===== src/rtl/pipe_fetch_queue.sv =====
// Instruction fetch queue between fetch and decode: DEPTH-entry FIFO of {inst, pc4} pairs
// with redirect flush. Define FETCHQ_BYPASS_EN to let an empty queue pass fetch straight to decode.
module pipe_fetch_queue #(
   parameter int DEPTH = 4,
   parameter int CW    = $clog2(DEPTH) + 1
) (
   input  logic          clock,
   input  logic          resetn,
   input  logic          in_valid,
   output logic          in_ready,
   input  logic [31:0]   in_inst,
   input  logic [31:0]   in_pc4,
   output logic          out_valid,
   input  logic          out_ready,
   output logic [31:0]   out_inst,
   output logic [31:0]   out_pc4,
   input  logic          flush,
   output logic [CW-1:0] count
);

   localparam int            AW       = $clog2(DEPTH);
   localparam logic [CW-1:0] FULL_CNT = CW'(DEPTH);
   localparam logic [CW-1:0] ONE_CNT  = CW'(1);

   logic [63:0]   mem [DEPTH];
   logic [AW-1:0] rp;
   logic [AW-1:0] wp;
   logic [CW-1:0] cnt;

   logic empty;
   logic full;
   logic push;
   logic mem_rd;
   logic mem_wr;
   logic byp;
   logic byp_take;

   assign empty = (cnt == '0);
   assign full  = (cnt == FULL_CNT);

`ifdef FETCHQ_BYPASS_EN
   // Empty queue: present the fetch word directly; consumed here means it is never stored.
   assign byp      = empty & in_valid & ~flush;
   assign byp_take = byp & out_ready;
`else
   assign byp      = 1'b0;
   assign byp_take = 1'b0;
`endif

   assign in_ready  = ~full & ~flush;
   assign out_valid = (~empty & ~flush) | byp;
   assign out_inst  = byp ? in_inst : mem[rp][63:32];
   assign out_pc4   = byp ? in_pc4  : mem[rp][31:0];
   assign count     = cnt;

   assign push   = in_valid & in_ready;
   assign mem_wr = push & ~byp_take;
   assign mem_rd = ~empty & ~flush & out_ready;

   always_ff @(posedge clock) begin
      if (mem_wr) begin
         mem[wp] <= {in_inst, in_pc4};
      end
   end

   always_ff @(posedge clock or negedge resetn) begin
      if (!resetn) begin
         rp  <= '0;
         wp  <= '0;
         cnt <= '0;
      end else if (flush) begin
         rp  <= '0;
         wp  <= '0;
         cnt <= '0;
      end else begin
         if (mem_wr) begin
            wp <= wp + 1'b1;
         end
         if (mem_rd) begin
            rp <= rp + 1'b1;
         end
         case ({mem_wr, mem_rd})
            2'b10:   cnt <= cnt + ONE_CNT;
            2'b01:   cnt <= cnt - ONE_CNT;
            default: cnt <= cnt;
         endcase
      end
   end

endmodule

===== config.mk =====
export PLATFORM = ihp-sg13g2
export DESIGN_NAME = pipe_fetch_queue
export DESIGN_NICKNAME = d
export VERILOG_FILES = /design/src/rtl/pipe_fetch_queue.sv
export SDC_FILE = /design/constraint.sdc
export NUM_CORES = 1
export LEC_CHECK = 0
export CAP_MARGIN = 20
export CORE_UTILIZATION = 49
export DETAILED_ROUTE_END_ITERATION = 16
export DONT_BUFFER_PORTS = 1
export GPL_ROUTABILITY_DRIVEN = 1
export PLACE_DENSITY = 0.79
export SYNTH_ARGS = -nofsm -noshare
export SYNTH_HDL_FRONTEND = slang
export SYNTH_SLANG_ARGS = --single-unit

===== constraint.sdc =====
create_clock -name clock -period 1.2 [get_ports clock]
set_input_delay 0.24 -clock clock [delete_from_list [all_inputs] [get_ports clock]]
set_output_delay 0.24 -clock clock [all_outputs]
set_load 0.05 [all_outputs]

* After elaboration in Yosys (flattened, before gate mapping)
Memory sizes are Yosys's and may differ from the RTL's.
Index checks and enable logic that the tools add are counted.
** Operators by class
- Div/mod/pow operators :: 0
- Shift operators :: 0
- $mul :: 0
- Bitwise logic cells :: 7
- Mux-type cells :: 8
- Order comparisons :: 0
- Equality and inequality tests :: 3
- Add/subtract/negate cells :: 4
- Reduce and logical (&&, ||, !) cells :: 4
** Operators by type and width (number)
- $mux 2 :: 4
- $pmux 3 s2 :: 1
- $add 2x1->2 const B :: 2
- $and 1x1->1 :: 4
- $reduce_bool 2->1 :: 2
- $add 3x1->3 const B :: 1
- $eq 3x3->1 const B :: 1
- $logic_not 3->1 :: 1
- $mux 3 :: 1
- $not 1->1 :: 3
- $reduce_bool 3->1 :: 1
- $sub 3x1->3 const B :: 1
- $eq 2x1->1 const B :: 1
- $eq 2x2->1 const B :: 1
- $mux 1 :: 2
** Storage, ports and cells
- Input bits :: 69
- Bits in latches :: 0
- RAM bits :: 256
- ROM bits :: 0
- Word-level logic and storage cells :: 30
- Memories kept :: 1
- Bits in registers :: 7
** Memories
- mem :: words 4, bits a word 64, rd ports 1, clocked after memory_dff 0, wr ports 1, RTL line 25 : logic [63:0] mem [DEPTH];

* Longest topological paths before layout
Gate-level depths: netlist (run 1).
- Depth after elaboration :: 7
- Depth in mapped cells :: 7
- Depth with buffers taken out :: 4

* Worst setup path after synthesis (run 1)
OpenSTA, ideal clock, no wires.
- Path type :: reg2out
- Start point :: register rp[0]
- End point :: output port out_inst[0]
- Arrival :: 0.990 ns
- Cell stages (with the launch flop) :: 5
- Slack :: -0.030 ns
- Path through :: dfrbpq_1 -> buf_1 -> buf_2 -> buf_4 -> mux4_1
** Between the ends
- Cells in the longest elaborated chain, start to end :: 1
** RTL lines
- from (decl) :: RTL line 26 : logic [AW-1:0] rp;
- from (signal assigned) :: RTL line 80 : rp <= rp + 1'b1;
- $mem_v2 4x64
- to (decl) :: RTL line 15 : output logic [31:0] out_inst,
No other way between the ends.

* Worst setup path after layout (run 1)
- Start point :: register rp[0]
- End point :: output port out_pc4[0]
** Between the ends
- Cells in the longest elaborated chain, start to end :: 1
** RTL lines
- $mem_v2 4x64
- to (decl) :: RTL line 16 : output logic [31:0] out_pc4,
No other way between the ends.

==> results of run 1 <==
[worst max path at each step]
stage                     startpoint           to  slack (ns)  cells past startpoint
after floorplan                rp[0]  out_inst[0]       -0.03                      4
final                          rp[0]   out_pc4[0]       -0.14                      4
after CTS                      rp[0]  out_pc4[13]       -0.18                      4
after global routing           rp[0]  out_pc4[13]       -0.22                      4
after detailed placement       flush   mem[2][58]       0.004                      5
after global placement         flush   mem[3][38]        0.03                      6
[cell type report]
type,instances,share of cell area (%)
clock buffers,49,7.38
clock inverters,1,0.0198
inverters,3,0.0595
multi-input cells,363,27.5
flip-flops and latches,263,47.0
tie cells,256,6.77
repair buffers,150,11.3
[sequential cells by signal, summed over array words and instances (netlist names)]
name	count
count	3
mem	256
rp	2
wp	2
[cell usage in the layout (no fill, tap or decap), drive strengths merged, types with 2 or more instances in the layout]
master,Yosys,routed
a21oi,3,3
a221oi,2,2
buf,49,197
dfrbpq,263,263
dlygate4sd3,0,2
inv,3,4
mux2,257,257
mux4,64,64
nand2,4,4
nand2b,3,3
nand3b,3,3
nand4,2,2
nor2,8,8
nor2b,5,5
nor3,2,2
o21ai,3,3
tiehi,1,256
[power groups by stage]
stage	clock [mW]	combinational, mW	sequential (mW)
CTS	8.09	5.18	15.6
global placement	0	4.98	15.6
detailed placement	0	5.04	15.7
global route	8.41	5.43	15.8
finish	8.00	5.15	15.6
floorplan	0	3.35	15.4
[cell families after synthesis]
| logic type | count (synthesis) |
|---|---|
| buf+inv | 52 |
| other cells | 1 |
| xor+xnor | 2 |
| mux | 321 |
| flops | 263 |
| compound gates | 10 |
| simple gates | 30 |
[routing by layer]
layer   part of all wire (%)  global-route usage [%]
Metal2                    55                    19.6
Metal3                    44                    12.7
Metal5                     0                       0
Metal4                  0.53                 0.00731
[stage by stage]
stage                     cell area [µm²]  std cells  util (%)  hold WS, ns  TNS [ns]
final                               27400       1085      63.2       0.0358     -6.92
after global routing                27400       1085      63.2      0.00806    -11.81
after detailed placement            24900       1030      57.4        0.310         0
after global placement              24900       1030      57.4        0.308         0
after CTS                           27300       1081      62.9       0.0172     -9.56
after floorplan                     23400        934         -        0.299     -1.13
[timing repair]
action | in CTS | in global routing
pin swaps | 1 | 3
hold buffers | 1 | 1
setup buffers | 0 | 3
endpoints found under the hold margin | 4 | 1
gates resized for setup | 37 | 13
endpoints found under the setup margin | 66 | 133
==> out/summary.json, run 1 <==
{
  "worst-path-max-fanout": {"value": 8},
  "design.die.area": {"value": 59800, "unit": "µm²"},
  "finalSetupViolations": {"value": 64},
  "dieWidth": {"value": 244, "unit": "µm"},
  "footprint_of_the_multi_input_gates": {"value": 7540, "unit": "µm²"},
  "route.metal3.wl": {"value": 15500, "unit": "µm"},
  "timing.critical_path.mode_cell": {"value": "sg13g2_buf_8"},
  "synth_simple_gate_area_share": {"value": 1.32, "unit": "%"},
  "tightestPinTransition": {"value": 0.270, "unit": "ns"},
  "synth_top_cell_area_share": {"value": 59.9, "unit": "%"},
  "vdd_drop_max": {"value": 6.90, "unit": "mV"},
  "grt_setup_unrepaired": {"value": "true"},
  "grt_start_max_net_pins": {"value": 10},
  "floorplan.io_pins": {"value": 138},
  "cp_num_buf_inv": {"value": 3},
  "layout_worst_path_cycle_share": {"value": 112, "unit": "%"},
  "buffer_ports.inserted": {"value": 0},
  "synth_top_cell_by_area": {"value": "sg13g2_dfrbpq_1"},
  "postSynthAreaPerCell": {"value": 31.7, "unit": "µm²"},
  "metal2_length": {"value": 19600, "unit": "µm"},
  "globalRouteTotalUtil": {"value": 7.91, "unit": "%"},
  "main_combinational_cell_family_by_area_after_synthesis": {"value": "multiplexers"},
  "synth_cell_types": {"value": 28},
  "critical-path-top-delay-family": {"value": "buffers and inverters"},
  "nNetsFinal": {"value": 1148},
  "dp_worst_setup_slack": {"value": 0.00440, "unit": "ns"},
  "gpl.final_weighted_congestion": {"value": 0.502},
  "yosys_register_bits": {"value": 263},
  "final.fill_count": {"value": 1892},
  "class_of_the_most_critical_setup_path": {"value": "register to primary output"},
  "failed_checks": {"value": "negative setup slack"},
  "timing.final.hold_violations": {"value": 0},
  "p_sw": {"value": 5.52, "unit": "mW"},
  "yosys_warnings": {"value": 1},
  "synthMuxAreaShare": {"value": 33.0, "unit": "%"},
  "internal-power": {"value": 23.2, "unit": "mW"},
  "n_tap_cell": {"value": 0},
  "cp_peak_stage_delay": {"value": 0.26, "unit": "ns"},
  "antenna-diode-count": {"value": 0},
  "routedWlPerCell": {"value": 32.5, "unit": "µm"},
  "std_cell_rows": {"value": 55},
  "share_of_cells_above_drive_strength_1": {"value": 18.0, "unit": "%"},
  "pwr-share-comb": {"value": 17.9, "unit": "%"},
  "r2r_start": {"value": "wp[0]"},
  "seqPwrFrac": {"value": 54.3, "unit": "%"},
  "synthTopCellsByCount": {"value": "263 x sg13g2_dfrbpq_1, 257 x sg13g2_mux2_1, 64 x sg13g2_mux4_1"},
  "required": {"value": 0.96, "unit": "ns"},
  "startpoint_type": {"value": "register"},
  "num_vias": {"value": 6168},
  "drt_iter0_markers": {"value": 194},
  "core_area": {"value": 43400, "unit": "µm²"},
  "synth_seq_area_share": {"value": 59.9, "unit": "%"},
  "grt_pass1_wl": {"value": 54100, "unit": "µm"},
  "antenna_found_initial": {"value": 0},
  "worst_clock_skew": {"value": 0.00666, "unit": "ns"},
  "detailroute.wirelength.metal4": {"value": 187, "unit": "µm"},
  "reg2reg_to": {"value": "mem[1][25]"},
  "grt_pass1_vias": {"value": 7158},
  "critical_path.slowest_cell": {"value": "sg13g2_mux4_1"},
  "r2r_cells": {"value": 6},
  "power-per-cell-area": {"value": 1050, "unit": "nW/µm²"},
  "run_status": {"value": "complete, but fails checks"},
  "clk-insertion-delay-late": {"value": 0.30, "unit": "ns"},
  "initial_utilization": {"value": 49.5, "unit": "%"},
  "tritoncts.num_buffers": {"value": 42},
  "layout-area-overhead-vs-synth": {"value": 27.6, "unit": "%"},
  "die_height": {"value": 244, "unit": "µm"},
  "cts-root-to-sink-buffers": {"value": 3},
  "routed_via_density": {"value": 5.68},
  "path_cells": {"value": "buf_8, buf_16, mux4_1, buf_8"},
  "share_of_the_synthesized_area_in_compound_gates_ao_oa_aoi_oai": {"value": 0.506, "unit": "%"},
  "sequential_cell_area": {"value": 12900, "unit": "µm²"},
  "cts_tree": {"value": "built"},
  "drv_fanout": {"value": 0},
  "setup_ws": {"value": -0.141, "unit": "ns"},
  "routed_wl": {"value": 35300, "unit": "µm"},
  "synth_most_common_cell": {"value": "sg13g2_dfrbpq_1"},
  "report.final.slew_viol_count": {"value": 0},
  "timing.max_slew.rel_slack": {"value": 89.2, "unit": "%"},
  "drt_pre_antenna_iters": {"value": 4},
  "netlist_area": {"value": 21500, "unit": "µm²"},
  "drt.antenna.violating_nets": {"value": 0},
  "netSwitchingFraction": {"value": 19.2, "unit": "%"},
  "synthFlopType": {"value": "sg13g2_dfrbpq_1"},
  "clock_power_share": {"value": 27.8, "unit": "%"},
  "r2r_setup_slack": {"value": 0.08, "unit": "ns"},
  "timing.final.crit_period": {"value": 1.34, "unit": "ns"},
  "hp-class": {"value": "primary input to asynchronous set/reset pin"},
  "cp.arrival": {"value": 1.10, "unit": "ns"},
  "synth-xor-area-share": {"value": 0.135, "unit": "%"},
  "maxCapViolations": {"value": 0},
  "htree_levels": {"value": 3},
  "power_leakage": {"value": 1260, "unit": "nW"},
  "grt_remaining_overflow": {"value": 0},
  "yosys-top-cells-area": {"value": "sg13g2_dfrbpq_1 60%, sg13g2_mux2_1 22%, sg13g2_mux4_1 11%"},
  "netlist_instances": {"value": 679},
  "cts-root-buf": {"value": "sg13g2_buf_8"},
  "register_clock_pin_slew_on_the_reported_worst_setup_and_hold_paths": {"value": 0.03, "unit": "ns"},
  "hpwlAfterDp": {"value": 26500, "unit": "µm"},
  "achievable-frequency": {"value": 746, "unit": "MHz"},
  "remaining_drc_errors": {"value": 0},
  "sinks_on_the_clock_net": {"value": 263},
  "totalPowerFinal": {"value": 28.8, "unit": "mW"},
  "end_kind": {"value": "primary output"}
}
(Power assumes the default switching activity.)
==> inputs of run 2 (changes only) <==
--- a/config.mk
+++ b/config.mk
@@ -6,6 +6,7 @@
 export NUM_CORES = 1
 export LEC_CHECK = 0
 export CAP_MARGIN = 20
+export CORE_ASPECT_RATIO = 0.5
 export CORE_UTILIZATION = 49
 export DETAILED_ROUTE_END_ITERATION = 16
 export DONT_BUFFER_PORTS = 1
==> run 2 against run 1 <==
  * The run still ends with negative setup slack unresolved
  * Die area grew 1.5%
  * Cell count is essentially flat
  * Register-to-register slack is essentially flat
  * Utilization grew 1.7 points
  * Critical path depth is the same
  * Critical endpoint is now out_inst[7]
  * Worst hold slack gained 0.0019 ns
  * Count of clock-buffer cells in the layout is the same
  * Sequential share of layout area shrank 0.26 points
  * Combinational power is essentially flat
  * Largest cell class unchanged
  * First-iteration DRC count grew 1.0%
  * Wire length grew 1.3%
==> out/summary.json, run 2 (same netlist as run 1, synthesis figures left out) <==
{
  "sequential_cell_area": {"value": 12900, "unit": "µm²", "change": "about the same"},
  "r2r_setup_slack": {"value": 0.08, "unit": "ns", "change": "about the same"},
  "share_of_cells_above_drive_strength_1": {"value": 17.6, "unit": "%", "change": "was 18.0%"},
  "dp_worst_setup_slack": {"value": 0.00215, "unit": "ns", "change": "was 0.00440 ns"},
  "grt_pass1_wl": {"value": 55200, "unit": "µm", "change": "was 54100 µm"},
  "finalSetupViolations": {"value": 64, "change": "unchanged"},
  "grt_start_max_net_pins": {"value": 12, "change": "was 10"},
  "htree_levels": {"value": 3, "change": "unchanged"},
  "cp_peak_stage_delay": {"value": 0.26, "unit": "ns", "change": "about the same"},
  "remaining_drc_errors": {"value": 0, "change": "unchanged"},
  "hp-class": {"value": "primary input to register", "change": "was primary input to asynchronous set/reset pin"},
  "worstSetupEndpoint": {"value": "out_inst[7]", "change": "was out_pc4[0]"},
  "totalPowerFinal": {"value": 29.4, "unit": "mW", "change": "was 28.8 mW"},
  "critical_path.slowest_cell": {"value": "sg13g2_mux4_1", "change": "unchanged"},
  "critical-path-top-delay-family": {"value": "buffers and inverters", "change": "unchanged"},
  "cts_tree": {"value": "built", "change": "unchanged"},
  "vdd_drop_max": {"value": 13.1, "unit": "mV", "change": "was 6.90 mV"},
  "routed_via_density": {"value": 5.79, "change": "was 5.68"},
  "layout_worst_path_cycle_share": {"value": 111, "unit": "%", "change": "was 112%"},
  "maxCapViolations": {"value": 0, "change": "unchanged"},
  "power_leakage": {"value": 1200, "unit": "nW", "change": "was 1260 nW"},
  "grt_setup_unrepaired": {"value": "true", "change": "unchanged"},
  "largest_register_ff_count": {"value": 256, "change": "unchanged"},
  "worst-path-max-fanout": {"value": 6, "change": "was 8"},
  "power-per-cell-area": {"value": 1070, "unit": "nW/µm²", "change": "was 1050 nW/µm²"},
  "footprint_of_the_multi_input_gates": {"value": 7530, "unit": "µm²", "change": "was 7540 µm²"},
  "std_cell_rows": {"value": 38, "change": "was 55"},
  "setup_ws": {"value": -0.135, "unit": "ns", "change": "was -0.141 ns"},
  "clk-insertion-delay-late": {"value": 0.26, "unit": "ns", "change": "was 0.30 ns"},
  "buffer_ports.inserted": {"value": 0, "change": "unchanged"},
  "worst_clock_skew": {"value": 0.00786, "unit": "ns", "change": "was 0.00666 ns"},
  "run_status": {"value": "complete, but fails checks", "change": "unchanged"},
  "cp_num_buf_inv": {"value": 3, "change": "unchanged"},
  "cts-root-to-sink-buffers": {"value": 3, "change": "unchanged"},
  "die_height": {"value": 183, "unit": "µm", "change": "was 244 µm"},
  "dieWidth": {"value": 331, "unit": "µm", "change": "was 244 µm"},
  "layout.cells.most_common_list": {"value": "259 x sg13g2_dfrbpq_1, 257 x sg13g2_mux2_1, 256 x sg13g2_tiehi", "change": "was 258 x sg13g2_dfrbpq_1, 257 x sg13g2_mux2_1, 256 x sg13g2_tiehi"},
  "timing.max_slew.rel_slack": {"value": 84.6, "unit": "%", "change": "was 89.2%"},
  "achievable-frequency": {"value": 749, "unit": "MHz", "change": "was 746 MHz"},
  "antenna_found_initial": {"value": 0, "change": "unchanged"},
  "num_vias": {"value": 6285, "change": "was 6168"},
  "required": {"value": 0.96, "unit": "ns", "change": "about the same"},
  "final_common_cell": {"value": "sg13g2_dfrbpq_1", "change": "unchanged"},
  "antenna-diode-count": {"value": 0, "change": "unchanged"},
  "report.final.slew_viol_count": {"value": 0, "change": "unchanged"},
  "globalRouteTotalUtil": {"value": 7.70, "unit": "%", "change": "was 7.91%"},
  "grt_pass1_vias": {"value": 7201, "change": "was 7158"},
  "path_cells": {"value": "buf_8, buf_8, mux4_1, buf_8", "change": "was buf_8, buf_16, mux4_1, buf_8"},
  "cp.arrival": {"value": 1.10, "unit": "ns", "change": "about the same"},
  "n_tap_cell": {"value": 0, "change": "unchanged"},
  "tightestPinTransition": {"value": 0.387, "unit": "ns", "change": "was 0.270 ns"},
  "drv_fanout": {"value": 0, "change": "unchanged"},
  "gpl.final_weighted_congestion": {"value": 0.485, "change": "was 0.502"},
  "r2r_cells": {"value": 6, "change": "unchanged"},
  "timing.final.hold_violations": {"value": 0, "change": "unchanged"},
  "stdcell_count": {"value": 1086, "change": "was 1085"},
  "final.fill_count": {"value": 1808, "change": "was 1892"},
  "drt_iter0_markers": {"value": 196, "change": "was 194"},
  "startpoint_type": {"value": "register", "change": "unchanged"},
  "end_kind": {"value": "primary output", "change": "unchanged"},
  "initial_utilization": {"value": 50.6, "unit": "%", "change": "was 49.5%"},
  "reg2reg_to": {"value": "mem[3][62]", "change": "was mem[1][25]"},
  "routedWlPerCell": {"value": 32.9, "unit": "µm", "change": "was 32.5 µm"},
  "cts-root-buf": {"value": "sg13g2_buf_16", "change": "was sg13g2_buf_8"},
  "drt_pre_antenna_iters": {"value": 4, "change": "unchanged"},
  "layout-area-overhead-vs-synth": {"value": 28.3, "unit": "%", "change": "was 27.6%"},
  "drt.antenna.violating_nets": {"value": 0, "change": "unchanged"},
  "floorplan.io_pins": {"value": 138, "change": "unchanged"},
  "top_reg_by_flops": {"value": "mem", "change": "unchanged"},
  "timing.final.crit_period": {"value": 1.34, "unit": "ns", "change": "about the same"},
  "nNetsFinal": {"value": 1149, "change": "was 1148"},
  "grt_remaining_overflow": {"value": 0, "change": "unchanged"},
  "timing.critical_path.mode_cell": {"value": "sg13g2_buf_8", "change": "unchanged"},
  "class_of_the_most_critical_setup_path": {"value": "register to primary output", "change": "unchanged"},
  "sinks_on_the_clock_net": {"value": 263, "change": "unchanged"},
  "routed_wl": {"value": 35700, "unit": "µm", "change": "was 35300 µm"},
  "tritoncts.num_buffers": {"value": 42, "change": "unchanged"},
  "hpwlAfterDp": {"value": 26800, "unit": "µm", "change": "was 26500 µm"},
  "holdBufCountCts": {"value": 0, "change": "was 1"},
  "register_clock_pin_slew_on_the_reported_worst_setup_and_hold_paths": {"value": 0.02, "unit": "ns", "change": "was 0.03 ns"},
  "placed_cells": {"value": 1032, "change": "was 1030"},
  "r2r_start": {"value": "wp[0]", "change": "unchanged"},
  "design.die.area": {"value": 60700, "unit": "µm²", "change": "was 59800 µm²"},
  "startpoint": {"value": "rp[0]", "change": "unchanged"},
  "core_area": {"value": 42500, "unit": "µm²", "change": "was 43400 µm²"},
  "fin_hold_ws": {"value": 0.0377, "unit": "ns", "change": "was 0.0358 ns"},
  "failed_checks": {"value": "negative setup slack", "change": "unchanged"},
  "crit_cells": {"value": 4, "change": "unchanged"},
  "core_occupancy_in_the_finished_layout": {"value": 65.0, "unit": "%", "change": "was 63.2%"}
}
-- run 2: repair_timing --
item                                   4_1_cts  5_1_grt
endpoints found under the hold margin        0        0
resized for setup                           23       17
cloned                                       0        0
setup endpoints to repair                   65       94
setup buffers                                4        2
-- run 2: per-stage QoR --
stage                      TNS (ns)  cell area [µm²]
after global placement    -0.000995            25000
final                         -6.55            27600
after detailed placement          0            25000
after global routing         -11.29            27600
after floorplan               -1.13            23400
after CTS                     -9.48            27500
-- run 2: how the worst min path moves through the flow --
stage,from,endpoint,depth (start not counted)
after detailed placement,flush,rp[1],1
final,flush,rp[0],1
after global placement,mem[1][58],mem[1][58],1
after floorplan,mem[1][54],mem[1][54],1
after global routing,flush,rp[1],1
after CTS,flush,rp[1],1
-- run 2: routing by layer --
| metal | wire length, µm | share of wire, % | up-vias | track usage (%) |
|---|---|---|---|---|
| Metal1 | - | - | 3377 | - |
| Metal2 | 21400 | 60 | 2892 | 20.2 |
| Metal3 | 14200 | 40 | 16 | 11.6 |
| Metal4 | 76 | 0.21 | 0 | 0 |
| Metal5 | 0 | 0 | - | 0 |
-- run 2: area by class of cell --
class                           instances  share of cell area, %
Sequential cell                       263                   46.7
Multi-Input combinational cell        363                   27.3
Timing Repair Buffer                  151                   11.1
Clock buffer                           49                   8.05
Tie cell                              256                   6.73
Inverter                                3                 0.0592
Clock inverter                          1                 0.0197
-- run 2: where the power goes --
part | switching [mW] | internal [mW]
clock network | 2.69 | 5.93
logic | 2.13 | 3.04
registers | 0.782 | 14.8
total | 5.60 | 23.8
-- run 2: worst reg2reg max path: cells and delay by family, from the launching register on --
family                 cells  stage delay [ns]
DFF                        1             0.20
and+or+nand+nor            2             0.26
muxes                      1             0.15
AOI/OAI and AO/OA          1             0.16
buffers and inverters      2             0.23
